==> src/rtl/home_auto_pkg.sv <==
// Shared types and constants for the keypad authentication path.
package home_auto_pkg;

    localparam int BCD_W           = 4;
    localparam int MAX_CODE_DIGITS = 8;

    typedef enum logic [2:0] {
        IDLE,
        ENTRY,
        CHECK,
        GRANTED,
        LOCKOUT
    } auth_state_t;

    function automatic logic is_bcd(input logic [BCD_W-1:0] d);
        return d <= 4'd9;
    endfunction

endpackage

==> src/rtl/auth_down_timer.sv <==
// Loadable down-counter; done is high during the last counted cycle.
module auth_down_timer #(
    parameter int W = 10
) (
    input  logic         clk,
    input  logic         rst_n,
    input  logic         load,
    input  logic         stop,
    input  logic [W-1:0] load_val,
    output logic         done
);

    logic [W-1:0] cnt;

    always_ff @(posedge clk or negedge rst_n) begin
        if (!rst_n)
            cnt <= '0;
        else if (load)
            cnt <= load_val;
        else if (stop)
            cnt <= '0;
        else if (cnt != '0)
            cnt <= cnt - W'(1);
    end

    assign done = (cnt == W'(1));

endmodule

==> src/rtl/pass_check_fsm.sv <==
// Keypad access-code checker with entry timeout, fail counter and lockout.
// Define CODE_CHANGE_EN to allow rewriting the stored code while GRANTED.
module pass_check_fsm
    import home_auto_pkg::*;
#(
    parameter int          CODE_DIGITS    = 4,
    parameter logic [31:0] DEFAULT_CODE   = 32'h0000_1234,
    parameter int          MAX_FAILS      = 3,
    parameter int          TIMEOUT_CYCLES = 500,
    parameter int          LOCKOUT_CYCLES = 1000
) (
    input  logic       clk,
    input  logic       rst_n,
    input  logic       key_valid,
    input  logic [3:0] key_digit,
    input  logic       key_enter,
    input  logic       key_clear,
    input  logic       logout,
    output logic       pass_check,
    output logic       locked,
    output logic [3:0] fail_cnt,
    output logic [3:0] entry_len
);

    localparam int CW    = BCD_W * CODE_DIGITS;
    localparam int TMAX  = (TIMEOUT_CYCLES > LOCKOUT_CYCLES) ? TIMEOUT_CYCLES : LOCKOUT_CYCLES;
    localparam int TMR_W = $clog2(TMAX + 1);

    localparam logic [3:0] LEN_FULL = 4'(CODE_DIGITS);
    localparam logic [3:0] LEN_OVF  = 4'(CODE_DIGITS + 1);
    localparam logic [3:0] FAIL_MAX = 4'(MAX_FAILS);

    auth_state_t          state;
    logic [CW-1:0]        entry;
    logic [CW-1:0]        stored_code;
    logic [CW+BCD_W-1:0]  shift_full;
    logic [CW-1:0]        entry_next;
    logic [3:0]           len_inc;
    logic [3:0]           fail_next;
    logic                 match;
    logic                 do_clr, do_ent, do_dig;
    logic                 tmr_load, tmr_stop, tmr_done;
    logic [TMR_W-1:0]     tmr_val;

    // clear > enter > digit; out-of-range digits count as no strobe at all
    assign do_clr = key_clear;
    assign do_ent = key_enter & ~key_clear;
    assign do_dig = key_valid & is_bcd(key_digit) & ~key_clear & ~key_enter;

    assign shift_full = {entry, key_digit};
    assign entry_next = shift_full[CW-1:0];
    assign len_inc    = (entry_len == LEN_OVF) ? LEN_OVF : entry_len + 4'd1;
    assign fail_next  = (fail_cnt >= FAIL_MAX) ? FAIL_MAX : fail_cnt + 4'd1;
    assign match      = (entry_len == LEN_FULL) && (entry == stored_code);

`ifndef CODE_CHANGE_EN
    assign stored_code = DEFAULT_CODE[CW-1:0];
`endif

    // One timer serves both the entry timeout and the lockout period
    always_comb begin
        tmr_load = 1'b0;
        tmr_stop = 1'b0;
        tmr_val  = TMR_W'(TIMEOUT_CYCLES);
        case (state)
            IDLE:  tmr_load = do_dig;
            ENTRY: begin
                if (do_clr || do_ent)
                    tmr_stop = 1'b1;
                else if (do_dig)
                    tmr_load = 1'b1;
            end
            CHECK: begin
                if (!match && fail_next == FAIL_MAX) begin
                    tmr_load = 1'b1;
                    tmr_val  = TMR_W'(LOCKOUT_CYCLES);
                end
            end
            default: ;
        endcase
    end

    auth_down_timer #(.W(TMR_W)) u_timer (
        .clk      (clk),
        .rst_n    (rst_n),
        .load     (tmr_load),
        .stop     (tmr_stop),
        .load_val (tmr_val),
        .done     (tmr_done)
    );

    always_ff @(posedge clk or negedge rst_n) begin
        if (!rst_n) begin
            state      <= IDLE;
            entry      <= '0;
            entry_len  <= '0;
            fail_cnt   <= '0;
            pass_check <= 1'b0;
            locked     <= 1'b0;
`ifdef CODE_CHANGE_EN
            stored_code <= DEFAULT_CODE[CW-1:0];
`endif
        end else begin
            case (state)
                IDLE: begin
                    if (do_ent) begin
                        state <= CHECK;
                    end else if (do_dig) begin
                        entry     <= entry_next;
                        entry_len <= 4'd1;
                        state     <= ENTRY;
                    end
                end
                ENTRY: begin
                    if (do_clr) begin
                        entry     <= '0;
                        entry_len <= '0;
                        state     <= IDLE;
                    end else if (do_ent) begin
                        state <= CHECK;
                    end else if (do_dig) begin
                        entry     <= entry_next;
                        entry_len <= len_inc;
                    end else if (tmr_done) begin
                        entry     <= '0;
                        entry_len <= '0;
                        state     <= IDLE;
                    end
                end
                CHECK: begin
                    entry     <= '0;
                    entry_len <= '0;
                    if (match) begin
                        fail_cnt <= '0;
                        state    <= GRANTED;
                    end else begin
                        fail_cnt <= fail_next;
                        if (fail_next == FAIL_MAX) begin
                            locked <= 1'b1;
                            state  <= LOCKOUT;
                        end else begin
                            state <= IDLE;
                        end
                    end
                end
                // pass_check rises on the first edge spent in GRANTED
                GRANTED: begin
                    if (logout) begin
                        pass_check <= 1'b0;
                        entry      <= '0;
                        entry_len  <= '0;
                        state      <= IDLE;
                    end else begin
                        pass_check <= 1'b1;
`ifdef CODE_CHANGE_EN
                        if (do_clr) begin
                            entry     <= '0;
                            entry_len <= '0;
                        end else if (do_ent) begin
                            if (entry_len == LEN_FULL)
                                stored_code <= entry;
                            entry     <= '0;
                            entry_len <= '0;
                        end else if (do_dig) begin
                            entry     <= entry_next;
                            entry_len <= len_inc;
                        end
`endif
                    end
                end
                LOCKOUT: begin
                    if (tmr_done) begin
                        locked   <= 1'b0;
                        fail_cnt <= '0;
                        state    <= IDLE;
                    end
                end
                default: state <= IDLE;
            endcase
        end
    end

endmodule

==> config.mk <==
export PLATFORM = ihp-sg13g2
export DESIGN_NAME = pass_check_fsm
export DESIGN_NICKNAME = d
export VERILOG_FILES = /design/src/rtl/home_auto_pkg.sv /design/src/rtl/auth_down_timer.sv /design/src/rtl/pass_check_fsm.sv
export SDC_FILE = /design/constraint.sdc
export NUM_CORES = 1
export LEC_CHECK = 0
export ABC_AREA = 0
export BUFFER_PORTS_ARGS = -buffer_cell sg13g2_buf_2
export CAP_MARGIN = 20
export CORE_ASPECT_RATIO = 1.4
export CORE_MARGIN = 20
export CORE_UTILIZATION = 40
export CTS_CLUSTER_SIZE = 6
export DETAILED_ROUTE_END_ITERATION = 16
export GPL_TIMING_DRIVEN = 0
export MAX_ROUTING_LAYER = Metal4
export SYNTH_ARGS = -nofsm -noshare
export SYNTH_HDL_FRONTEND = slang
export SYNTH_SLANG_ARGS = --single-unit
==> constraint.sdc <==
create_clock -name clk -period 1.7 [get_ports clk]
set_input_delay 0.255 -clock clk [delete_from_list [all_inputs] [get_ports clk]]
set_output_delay 0.255 -clock clk [all_outputs]
set_load 0.02 [all_outputs]
==> flow_metrics.env, run 1 <==
export IMPL_status="finished clean"
export IMPL_antenna_cells=0
export IMPL_ys_seq_area_share_pct=50.4
export IMPL_cap_viol_max_count=0
export IMPL_hpwl_mm=4.69
export IMPL_power_leakage_nw=299
export IMPL_finClkSkew_ps=4.21
export IMPL_crit_family="simple AND/OR/NAND/NOR gates"
export IMPL_layout_nets=257
export IMPL_syn_area_per_cell_um2=17.4
export IMPL_grt_pass1_wl_mm=9.89
export IMPL_gp_congestion=0.600
export IMPL_rr_worst_depth=7
export IMPL_p_per_area_nw_per_um2=847
export IMPL_ant_nets=0
export IMPL_final_cell_mix="dfrbpq_1, and2_1, buf_2"
export IMPL_seqCellArea_um2=1810
export IMPL_setup_viol=0
export IMPL_critPathArrivalTime_ps=1700
export IMPL_r2r_slack_ps=110
export IMPL_critPathLaunchType="flop"
export IMPL_start_util_pct=42.6
export IMPL_groute_usage_overall_pct=6.80
export IMPL_firstDrtPassIters=4
export IMPL_hold_depth=3
export IMPL_slew_headroom_pct=83.5
export IMPL_syn2layout_area_growth_pct=11.1
export IMPL_overflow=0
export IMPL_die_area_um2=18300
export IMPL_coreArea_um2=8430
export IMPL_drt_initial_drc_count=77
export IMPL_tightest_slew_ps=414
export IMPL_worstPathRequired_ps=1810
export IMPL_critical_path_class="reg -> reg"
export IMPL_grt_max_degree=9
export IMPL_drive_above_1_share_pct=16.1
export IMPL_placed_area_um2=3840
export IMPL_crit_chain="nor4_2 > and4_2 > nor4_2 > nor4_2 > buf_8 > buf_2 > mux2_1"
export IMPL_die_w_um=120
export IMPL_clock_latency_ps=230
export IMPL_fmax_ghz=0.631
export IMPL_cts_buffers=9
export IMPL_ys_seq_elements=37
export IMPL_drcViolationCount=0
export IMPL_htreeDepth=3
export IMPL_worst_path_largest_cell_delay_ps=290
export IMPL_drt_total_wl_mm=6.14
export IMPL_cts_sinks=37
export IMPL_via_per_inst=6.22
export IMPL_report_final_slew_viol_count=0
export IMPL_n_tap_cell=0
export IMPL_ctsRootBufferMaster="buf_4"
export IMPL_final_common_cell="dfrbpq_1"
export IMPL_worstSetupEndpointType="flop"
export IMPL_finalPower_w=0.00338
export IMPL_antenna_found_initial=0
export IMPL_clk_path_buf_depth=2
export IMPL_postCtsSetupBuffers=0
export IMPL_r2r_start="u_timer.cnt[6]"
export IMPL_crit_path_frequent_cell="nor4_2"
export IMPL_die_h_um=152
export IMPL_clkTransAtPathRegs_ps=40
export IMPL_ir_drop_mv=8.25
export IMPL_holdPathEnd="pass_check"
export IMPL_hold_path_class="in -> reg"
export IMPL_wl_per_cell_um=24.7
export IMPL_finalHoldViolCount=0
export IMPL_cpMaxStageDelayCell="and4_2"
export IMPL_path_buf_inv=2
export IMPL_setup_tns_final_ps=0
export IMPL_rows=28
export IMPL_multi_input_area_um2=1630
export IMPL_critPathMaxFanout=8
export IMPL_min_period_ps=1590
export IMPL_reg2reg_to="entry[3]"
export IMPL_fin_crit_sh_pct=93.3
export IMPL_fill_cells=500
export IMPL_grt_pass1_vias=1690
export IMPL_rsz0062_at_grt="no"
export IMPL_numPortBuffers=17
export IMPL_synth_cells=206
export IMPL_num_vias=1542
export IMPL_syn_area_um2=3590
export IMPL_cts_tree="built"
export IMPL_io_pins=20
export IMPL_worstHoldStart="logout"
export IMPL_holdBufCountCts=0
export IMPL_yosysWarnings=1
export IMPL_fin_util_pct=47.4
export IMPL_synthDistinctLibCells=31
export IMPL_drv_fanout=0
export IMPL_final_area_um2=3990
-- where the power goes --
group	internal, W	total [W]	switching [W]
clock network	0.000199	0.000395	0.000196
logic	0.000603	0.00115	0.000547
registers	0.00167	0.00184	0.000167
-- state kept, by name, summed over array words and instances (netlist names) --
name         cells
locked           1
entry_len        4
state            3
pass_check       1
fail_cnt         2
u_timer.cnt     10
entry           16
-- metal layers --
metal   wire length (um)  track usage [%]  vias up
Metal1                 -                -      828
Metal2              3450             12.8      697
Metal3              2600             7.44       17
Metal4                90                0        0
Metal5                 0                -        -
-- cell type report --
type	instances	area share, %
Multi-Input combinational cell	152	40.7
Clock buffer	9	3.27
Timing Repair Buffer	29	6.13
Clock inverter	3	0.409
Inverter	7	0.954
Sequential cell	37	45.4
Buffer	9	2.77
Tie cell	2	0.363
-- cell families (layout without fill, tap and decap cells) --
| kind of cell | Yosys count | after routing | share of synthesized area [%] |
|---|---|---|---|
| AO/OA/AOI/OAI | 37 | 37 | 10.3 |
| XOR/XNOR | 2 | 2 | 0.808 |
| buffers and inverters | 16 | 57 | 4.14 |
| flip-flops | 37 | 37 | 50.4 |
| multiplexers | 18 | 18 | 9.09 |
| other | 1 | 2 | 0.202 |
| AND/OR/NAND/NOR | 95 | 95 | 25.0 |
-- cells in the mapped netlist (all sizes together) --
cell type,count,area [um2]
and3,2,25.4
tielo,1,7.26
a221oi,1,14.5
nand4,4,43.5
nand2,9,65.3
and4,1,16.3
xor2,1,14.5
a21oi,12,114
a22oi,4,43.4
nor3,8,79.8
mux2,18,327
or3,1,12.7
inv,7,38.1
o21ai,15,136
nor2b,9,81.6
nor4,6,98.0
nand2b,9,81.6
buf,9,111
nand3,7,63.5
or2,3,27.2
nor2,13,94.3
dfrbpq,37,1810
and2,23,209
a21o,5,63.5
xnor2,1,14.5
-- timing repair --
action / CTS / global route
endpoints found under the setup margin: 13 / 6
pin swaps: 0 / 1
gates resized for setup: 2 / 0
-- per-stage QoR --
step / hold WS [ps] / instances / setup WS [ps]
after CTS: 259 / 248 / 63.4
after global routing: 253 / 248 / 4.77
after detailed placement: 310 / 236 / -11.3
after floorplan: 294 / 207 / 433
after global placement: 308 / 224 / 191
final: 271 / 248 / 115
-- tightest hold or removal path, cell delays in order --
cell    delay (ps)
buf_2           60
inv_1           40
mux2_1         110
-- worst max-delay path by stage --
stage	slack, ps	from	cells after the start	end
after global placement	190	key_digit[2]	7	entry[10]
final	110	u_timer.cnt[6]	7	entry[3]
after floorplan	430	u_timer.cnt[7]	6	entry_len[0]
after global routing	5	u_timer.cnt[8]	7	entry[3]
after detailed placement	-10	key_digit[2]	8	entry[13]
after CTS	60	u_timer.cnt[7]	7	entry[3]
Power figures use the tool's default switching activity.
==> run 2, diff against run 1 <==
--- a/config.mk
+++ b/config.mk
@@ -6,13 +6,12 @@
 export NUM_CORES = 1
 export LEC_CHECK = 0
 export ABC_AREA = 0
-export BUFFER_PORTS_ARGS = -buffer_cell sg13g2_buf_2
 export CAP_MARGIN = 20
 export CORE_ASPECT_RATIO = 1.4
-export CORE_MARGIN = 20
 export CORE_UTILIZATION = 40
 export CTS_CLUSTER_SIZE = 6
 export DETAILED_ROUTE_END_ITERATION = 16
+export DONT_BUFFER_PORTS = 1
 export GPL_TIMING_DRIVEN = 0
 export MAX_ROUTING_LAYER = Metal4
 export SYNTH_ARGS = -nofsm -noshare
==> flow_metrics.env, run 2 (synthesis results as in run 1) <==
export IMPL_finalHoldViolCount=0
export IMPL_drcViolationCount=0
export IMPL_grt_pass1_wl_mm=9.42
export IMPL_reg2reg_to="entry[4]"
export IMPL_ir_drop_mv=5.08
export IMPL_drt_initial_drc_count=63
export IMPL_r2r_start="u_timer.cnt[7]"
export IMPL_route_metal3_wl_mm=2.38
export IMPL_critPathMaxFanout=8
export IMPL_ant_nets=0
export IMPL_syn2layout_area_growth_pct=5.60
export IMPL_ctsRootBufferMaster="buf_4"
export IMPL_die_area_um2=16900
export IMPL_fin_crit_sh_pct=91.9
export IMPL_seqCellArea_um2=1810
export IMPL_num_vias=1440
export IMPL_clk_path_buf_depth=2
export IMPL_largest_register_ffs=16
export IMPL_r2r_slack_ps=140
export IMPL_final_common_cell="dfrbpq_1"
export IMPL_rsz0062_at_grt="no"
export IMPL_clock_latency_ps=220
export IMPL_ctsResizeCount=0
export IMPL_multi_input_area_um2=1630
export IMPL_wl_metal4_um=104
export IMPL_crit_end="entry[4]"
export IMPL_n_tap_cell=0
export IMPL_final_cell_mix="dfrbpq_1, and2_1, mux2_1"
export IMPL_whs_ps=130
export IMPL_report_final_slew_viol_count=0
export IMPL_power_leakage_nw=323
export IMPL_layout_nets=234
export IMPL_groute_usage_overall_pct=7.12
export IMPL_critical_path_class="reg -> reg"
export IMPL_grt_max_degree=38
export IMPL_firstDrtPassIters=4
export IMPL_wl_per_cell_um=26.4
export IMPL_postCtsSetupBuffers=0
export IMPL_setup_viol=0
export IMPL_holdBufCountCts=0
export IMPL_coreArea_um2=8730
export IMPL_gp_congestion=0.594
export IMPL_cts_buffers=9
export IMPL_highest_layer="Metal4"
export IMPL_drt_total_wl_mm=5.95
export IMPL_setup_tns_final_ps=0
export IMPL_hold_path_class="in -> async"
export IMPL_detail_route_wirelength_metal2_mm=3.46
export IMPL_drv_fanout=0
export IMPL_slew_headroom_pct=82.7
export IMPL_antenna_cells=0
export IMPL_start_util_pct=41.2
export IMPL_antenna_found_initial=0
export IMPL_hpwl_mm=4.30
export IMPL_die_w_um=115
export IMPL_cts_sinks=37
export IMPL_cts_tree="built"
export IMPL_rr_worst_depth=7
export IMPL_rows=29
export IMPL_worstSetupEndpointType="flop"
export IMPL_numPortBuffers=0
export IMPL_critPathArrivalTime_ps=1670
export IMPL_regMostFlops="entry"
export IMPL_cap_viol_max_count=0
export IMPL_grt_pass1_vias=1473
export IMPL_drive_above_1_share_pct=10.2
export IMPL_tightest_slew_ps=434
export IMPL_cp_startpoint="u_timer.cnt[7]"
export IMPL_fmax_ghz=0.640
export IMPL_via_per_inst=6.40
export IMPL_critPathLaunchType="flop"
export IMPL_overflow=0
export IMPL_io_pins=20
export IMPL_fill_cells=543
export IMPL_p_per_area_nw_per_um2=874
export IMPL_largestRegisters="entry x16, u_timer.cnt x10, entry_len x4"
export IMPL_final_instance_count_excl_fill=225
export IMPL_clkTransAtPathRegs_ps=40
export IMPL_worstPathRequired_ps=1810
export IMPL_min_period_ps=1560
export IMPL_die_h_um=147
export IMPL_htreeDepth=3
export IMPL_finClkSkew_ps=3.46
export IMPL_dp_cells=213
export IMPL_status="finished clean"
## run 2: changes by cell type in the layout (fill, tap and decap cells not counted)
cell | before | now
buf_1 | 13 | 7
buf_2 | 22 | 5
## run 2: metrics by stage
step	area (um2)	util, %	worst slack (ps)	power (W)
final	3800	43.5	137	0.00332
after global placement	3600	41.2	282	0.00288
after floorplan	3600	-	433	0.00269
after CTS	3790	43.4	9.62	0.00334
after global routing	3800	43.5	27.6	0.00352
after detailed placement	3650	41.7	32.9	0.00293
## run 2: final cells by class
type | instances | area share [%]
timing repair buffer | 6 | 1.24
multi-input combinational | 152 | 42.8
clock buffer | 9 | 3.44
clock inverter | 3 | 0.430
inverter | 7 | 1.00
buffer | 9 | 2.92
tie | 2 | 0.382
sequential | 37 | 47.8
## run 2: how the worst min path moves through the flow
| stage | startpoint | to | cells past startpoint |
|---|---|---|---|
| 2_1_floorplan | u_timer.cnt[0] | u_timer.cnt[0] | 1 |
| 3_3_place_gp | entry[13] | entry[13] | 1 |
| 3_5_place_dp | entry[14] | entry[14] | 1 |
| 4_1_cts | rst_n | entry[0] | 0 |
| 5_1_grt | rst_n | entry[0] | 0 |
| 6_report | rst_n | entry[0] | 0 |
## run 2: layer usage
metal,GRT usage [%],up-vias
Metal5,-,-
Metal4,0,0
Metal3,7.33,22
Metal2,14.0,642
Metal1,-,776
## run 2: power by group
group          switching [W]  total, W  internal (W)
combinational       0.000472   0.00103      0.000562
clock               0.000196  0.000395      0.000199
sequential          0.000217   0.00189       0.00167
total               0.000885   0.00332       0.00243
## run 2: worst max-delay path, stage by stage (launching register included)
cell	delay [ps]
dfrbpq_1	200
nor4_2	240
and4_2	280
nor4_2	50
nor4_2	190
buf_8	140
buf_2	150
mux2_1	190
==> run 3, diff against run 2 <==
--- a/config.mk
+++ b/config.mk
@@ -8,6 +8,7 @@
 export ABC_AREA = 0
 export CAP_MARGIN = 20
 export CORE_ASPECT_RATIO = 1.4
+export CORE_MARGIN = 30
 export CORE_UTILIZATION = 40
 export CTS_CLUSTER_SIZE = 6
 export DETAILED_ROUTE_END_ITERATION = 16
==> flow_metrics.env, run 3 (synthesis results as in run 1) <==
export IMPL_status="finished clean"
export IMPL_fin_crit_sh_pct=92.9
export IMPL_dp_cells=213
export IMPL_crit_path_frequent_cell="nor4_2"
export IMPL_power_leakage_nw=326
export IMPL_drt_total_wl_mm=6.25
export IMPL_coreArea_um2=8730
export IMPL_worstPathRequired_ps=1810
export IMPL_ir_drop_mv=10.0
export IMPL_tightest_slew_ps=400
export IMPL_layout_nets=234
export IMPL_die_w_um=140
export IMPL_finClkSkew_ps=4.59
export IMPL_antenna_cells=0
export IMPL_hpwl_mm=4.68
export IMPL_final_instance_count_excl_fill=225
export IMPL_cts_tree="built"
export IMPL_postCtsSetupBuffers=0
export IMPL_cpMaxStageDelayCell="and4_2"
export IMPL_crit_family="simple AND/OR/NAND/NOR gates"
export IMPL_htreeDepth=3
export IMPL_rsz0062_at_grt="no"
export IMPL_groute_usage_overall_pct=5.22
export IMPL_setup_viol=0
export IMPL_ctsRootBufferMaster="buf_4"
export IMPL_largestRegisters="entry x16, u_timer.cnt x10, entry_len x4"
export IMPL_critPathArrivalTime_ps=1680
export IMPL_grt_pass1_vias=1524
export IMPL_cts_sinks=37
export IMPL_p_per_area_nw_per_um2=879
export IMPL_syn2layout_area_growth_pct=5.60
export IMPL_hold_path_class="in -> async"
export IMPL_die_h_um=172
export IMPL_drv_fanout=0
export IMPL_worst_path_largest_cell_delay_ps=290
export IMPL_gp_congestion=0.594
export IMPL_largest_register_ffs=16
export IMPL_slew_headroom_pct=84.0
export IMPL_num_vias=1463
export IMPL_clkTransAtPathRegs_ps=40
export IMPL_critical_path_class="reg -> reg"
export IMPL_regMostFlops="entry"
export IMPL_min_period_ps=1580
export IMPL_crit_chain="nor4_2 > and4_2 > nor4_2 > nor4_2 > buf_8 > buf_2 > mux2_1"
export IMPL_ant_nets=0
export IMPL_critPathLaunchType="flop"
export IMPL_drive_above_1_share_pct=10.2
export IMPL_path_buf_inv=2
export IMPL_drcViolationCount=0
export IMPL_worstSetupEndpointType="flop"
export IMPL_cts_buffers=9
export IMPL_cap_viol_max_count=0
export IMPL_clk_path_buf_depth=2
export IMPL_numPortBuffers=0
export IMPL_grt_pass1_wl_mm=9.82
export IMPL_critPathMaxFanout=8
export IMPL_n_tap_cell=0
export IMPL_rows=29
export IMPL_io_pins=20
export IMPL_report_final_slew_viol_count=0
export IMPL_holdBufCountCts=0
export IMPL_firstDrtPassIters=4
export IMPL_final_cell_mix="dfrbpq_1, and2_1, mux2_1"
export IMPL_clock_latency_ps=220
export IMPL_via_per_inst=6.50
export IMPL_final_common_cell="dfrbpq_1"
export IMPL_start_util_pct=41.2
export IMPL_overflow=0
export IMPL_wl_per_cell_um=27.8
export IMPL_finalHoldViolCount=0
export IMPL_antenna_found_initial=0
export IMPL_drt_initial_drc_count=117
export IMPL_die_area_um2=24100
export IMPL_fmax_ghz=0.633
export IMPL_grt_max_degree=38
export IMPL_setup_tns_final_ps=0
## run 3: cell counts in the layout (fill, tap and decap cells not counted)
Identical to the previous run, type by type.
## run 3: metal layers
| layer | wire length (um) | GRT usage [%] | vias to the layer above |
|---|---|---|---|
| Metal5 | 0 | - | - |
| Metal4 | 80 | 0 | 0 |
| Metal3 | 2450 | 5.61 | 19 |
| Metal2 | 3720 | 9.91 | 667 |
| Metal1 | - | - | 777 |
## run 3: through the flow
stage	hold WS, ps	utilization [%]	total power [W]	instance area, um2	setup WS, ps
CTS	138	43.4	0.00336	3790	29.7
detailed placement	311	41.7	0.00295	3650	17.3
global placement	309	41.2	0.00289	3600	278
global route	113	43.5	0.00351	3800	11.9
floorplan	294	-	0.00269	3600	433
finish	132	43.5	0.00334	3800	121
## run 3: worst register-to-register path, stage by stage (launching register included)
cell and delay [ps]:
dfrbpq_1 210, nor4_2 240, and4_2 290, nor4_2 60
nor4_2 190, buf_8 140, buf_2 150, mux2_1 190
## run 3: where the power goes
group / internal [W] / total [W] / switching, W
combinational: 0.000562 / 0.00104 / 0.000482
clock: 0.000199 / 0.000403 / 0.000204
sequential: 0.00167 / 0.00189 / 0.000218
## run 3: layout make-up
type / instances / area, um2
Clock inverter: 3 / 16.3
Buffer: 9 / 111
Timing Repair Buffer: 6 / 47.2
Sequential cell: 37 / 1810
Multi-Input combinational cell: 152 / 1630
Clock buffer: 9 / 131
Inverter: 7 / 38.1
Fill cell: 528 / 4940
Tie cell: 2 / 14.5
## run 3: timing repair
item | CTS | global route
setup endpoints to repair | 2 | 5
cloned | 0 | 0
resized for setup | 1 | 1
## run 3: worst paths after layout
path                       slack, ps  cells after the start      startpoint          end
max                              120                      7  u_timer.cnt[7]     entry[4]
min                              130                      0           rst_n     entry[8]
max reg2reg                      120                      7  u_timer.cnt[7]     entry[4]
min reg2reg                      320                      1       entry[13]    entry[13]
max in group asynchronous       1540                      0           rst_n  fail_cnt[1]
min in group clk                 200                      2          logout   pass_check
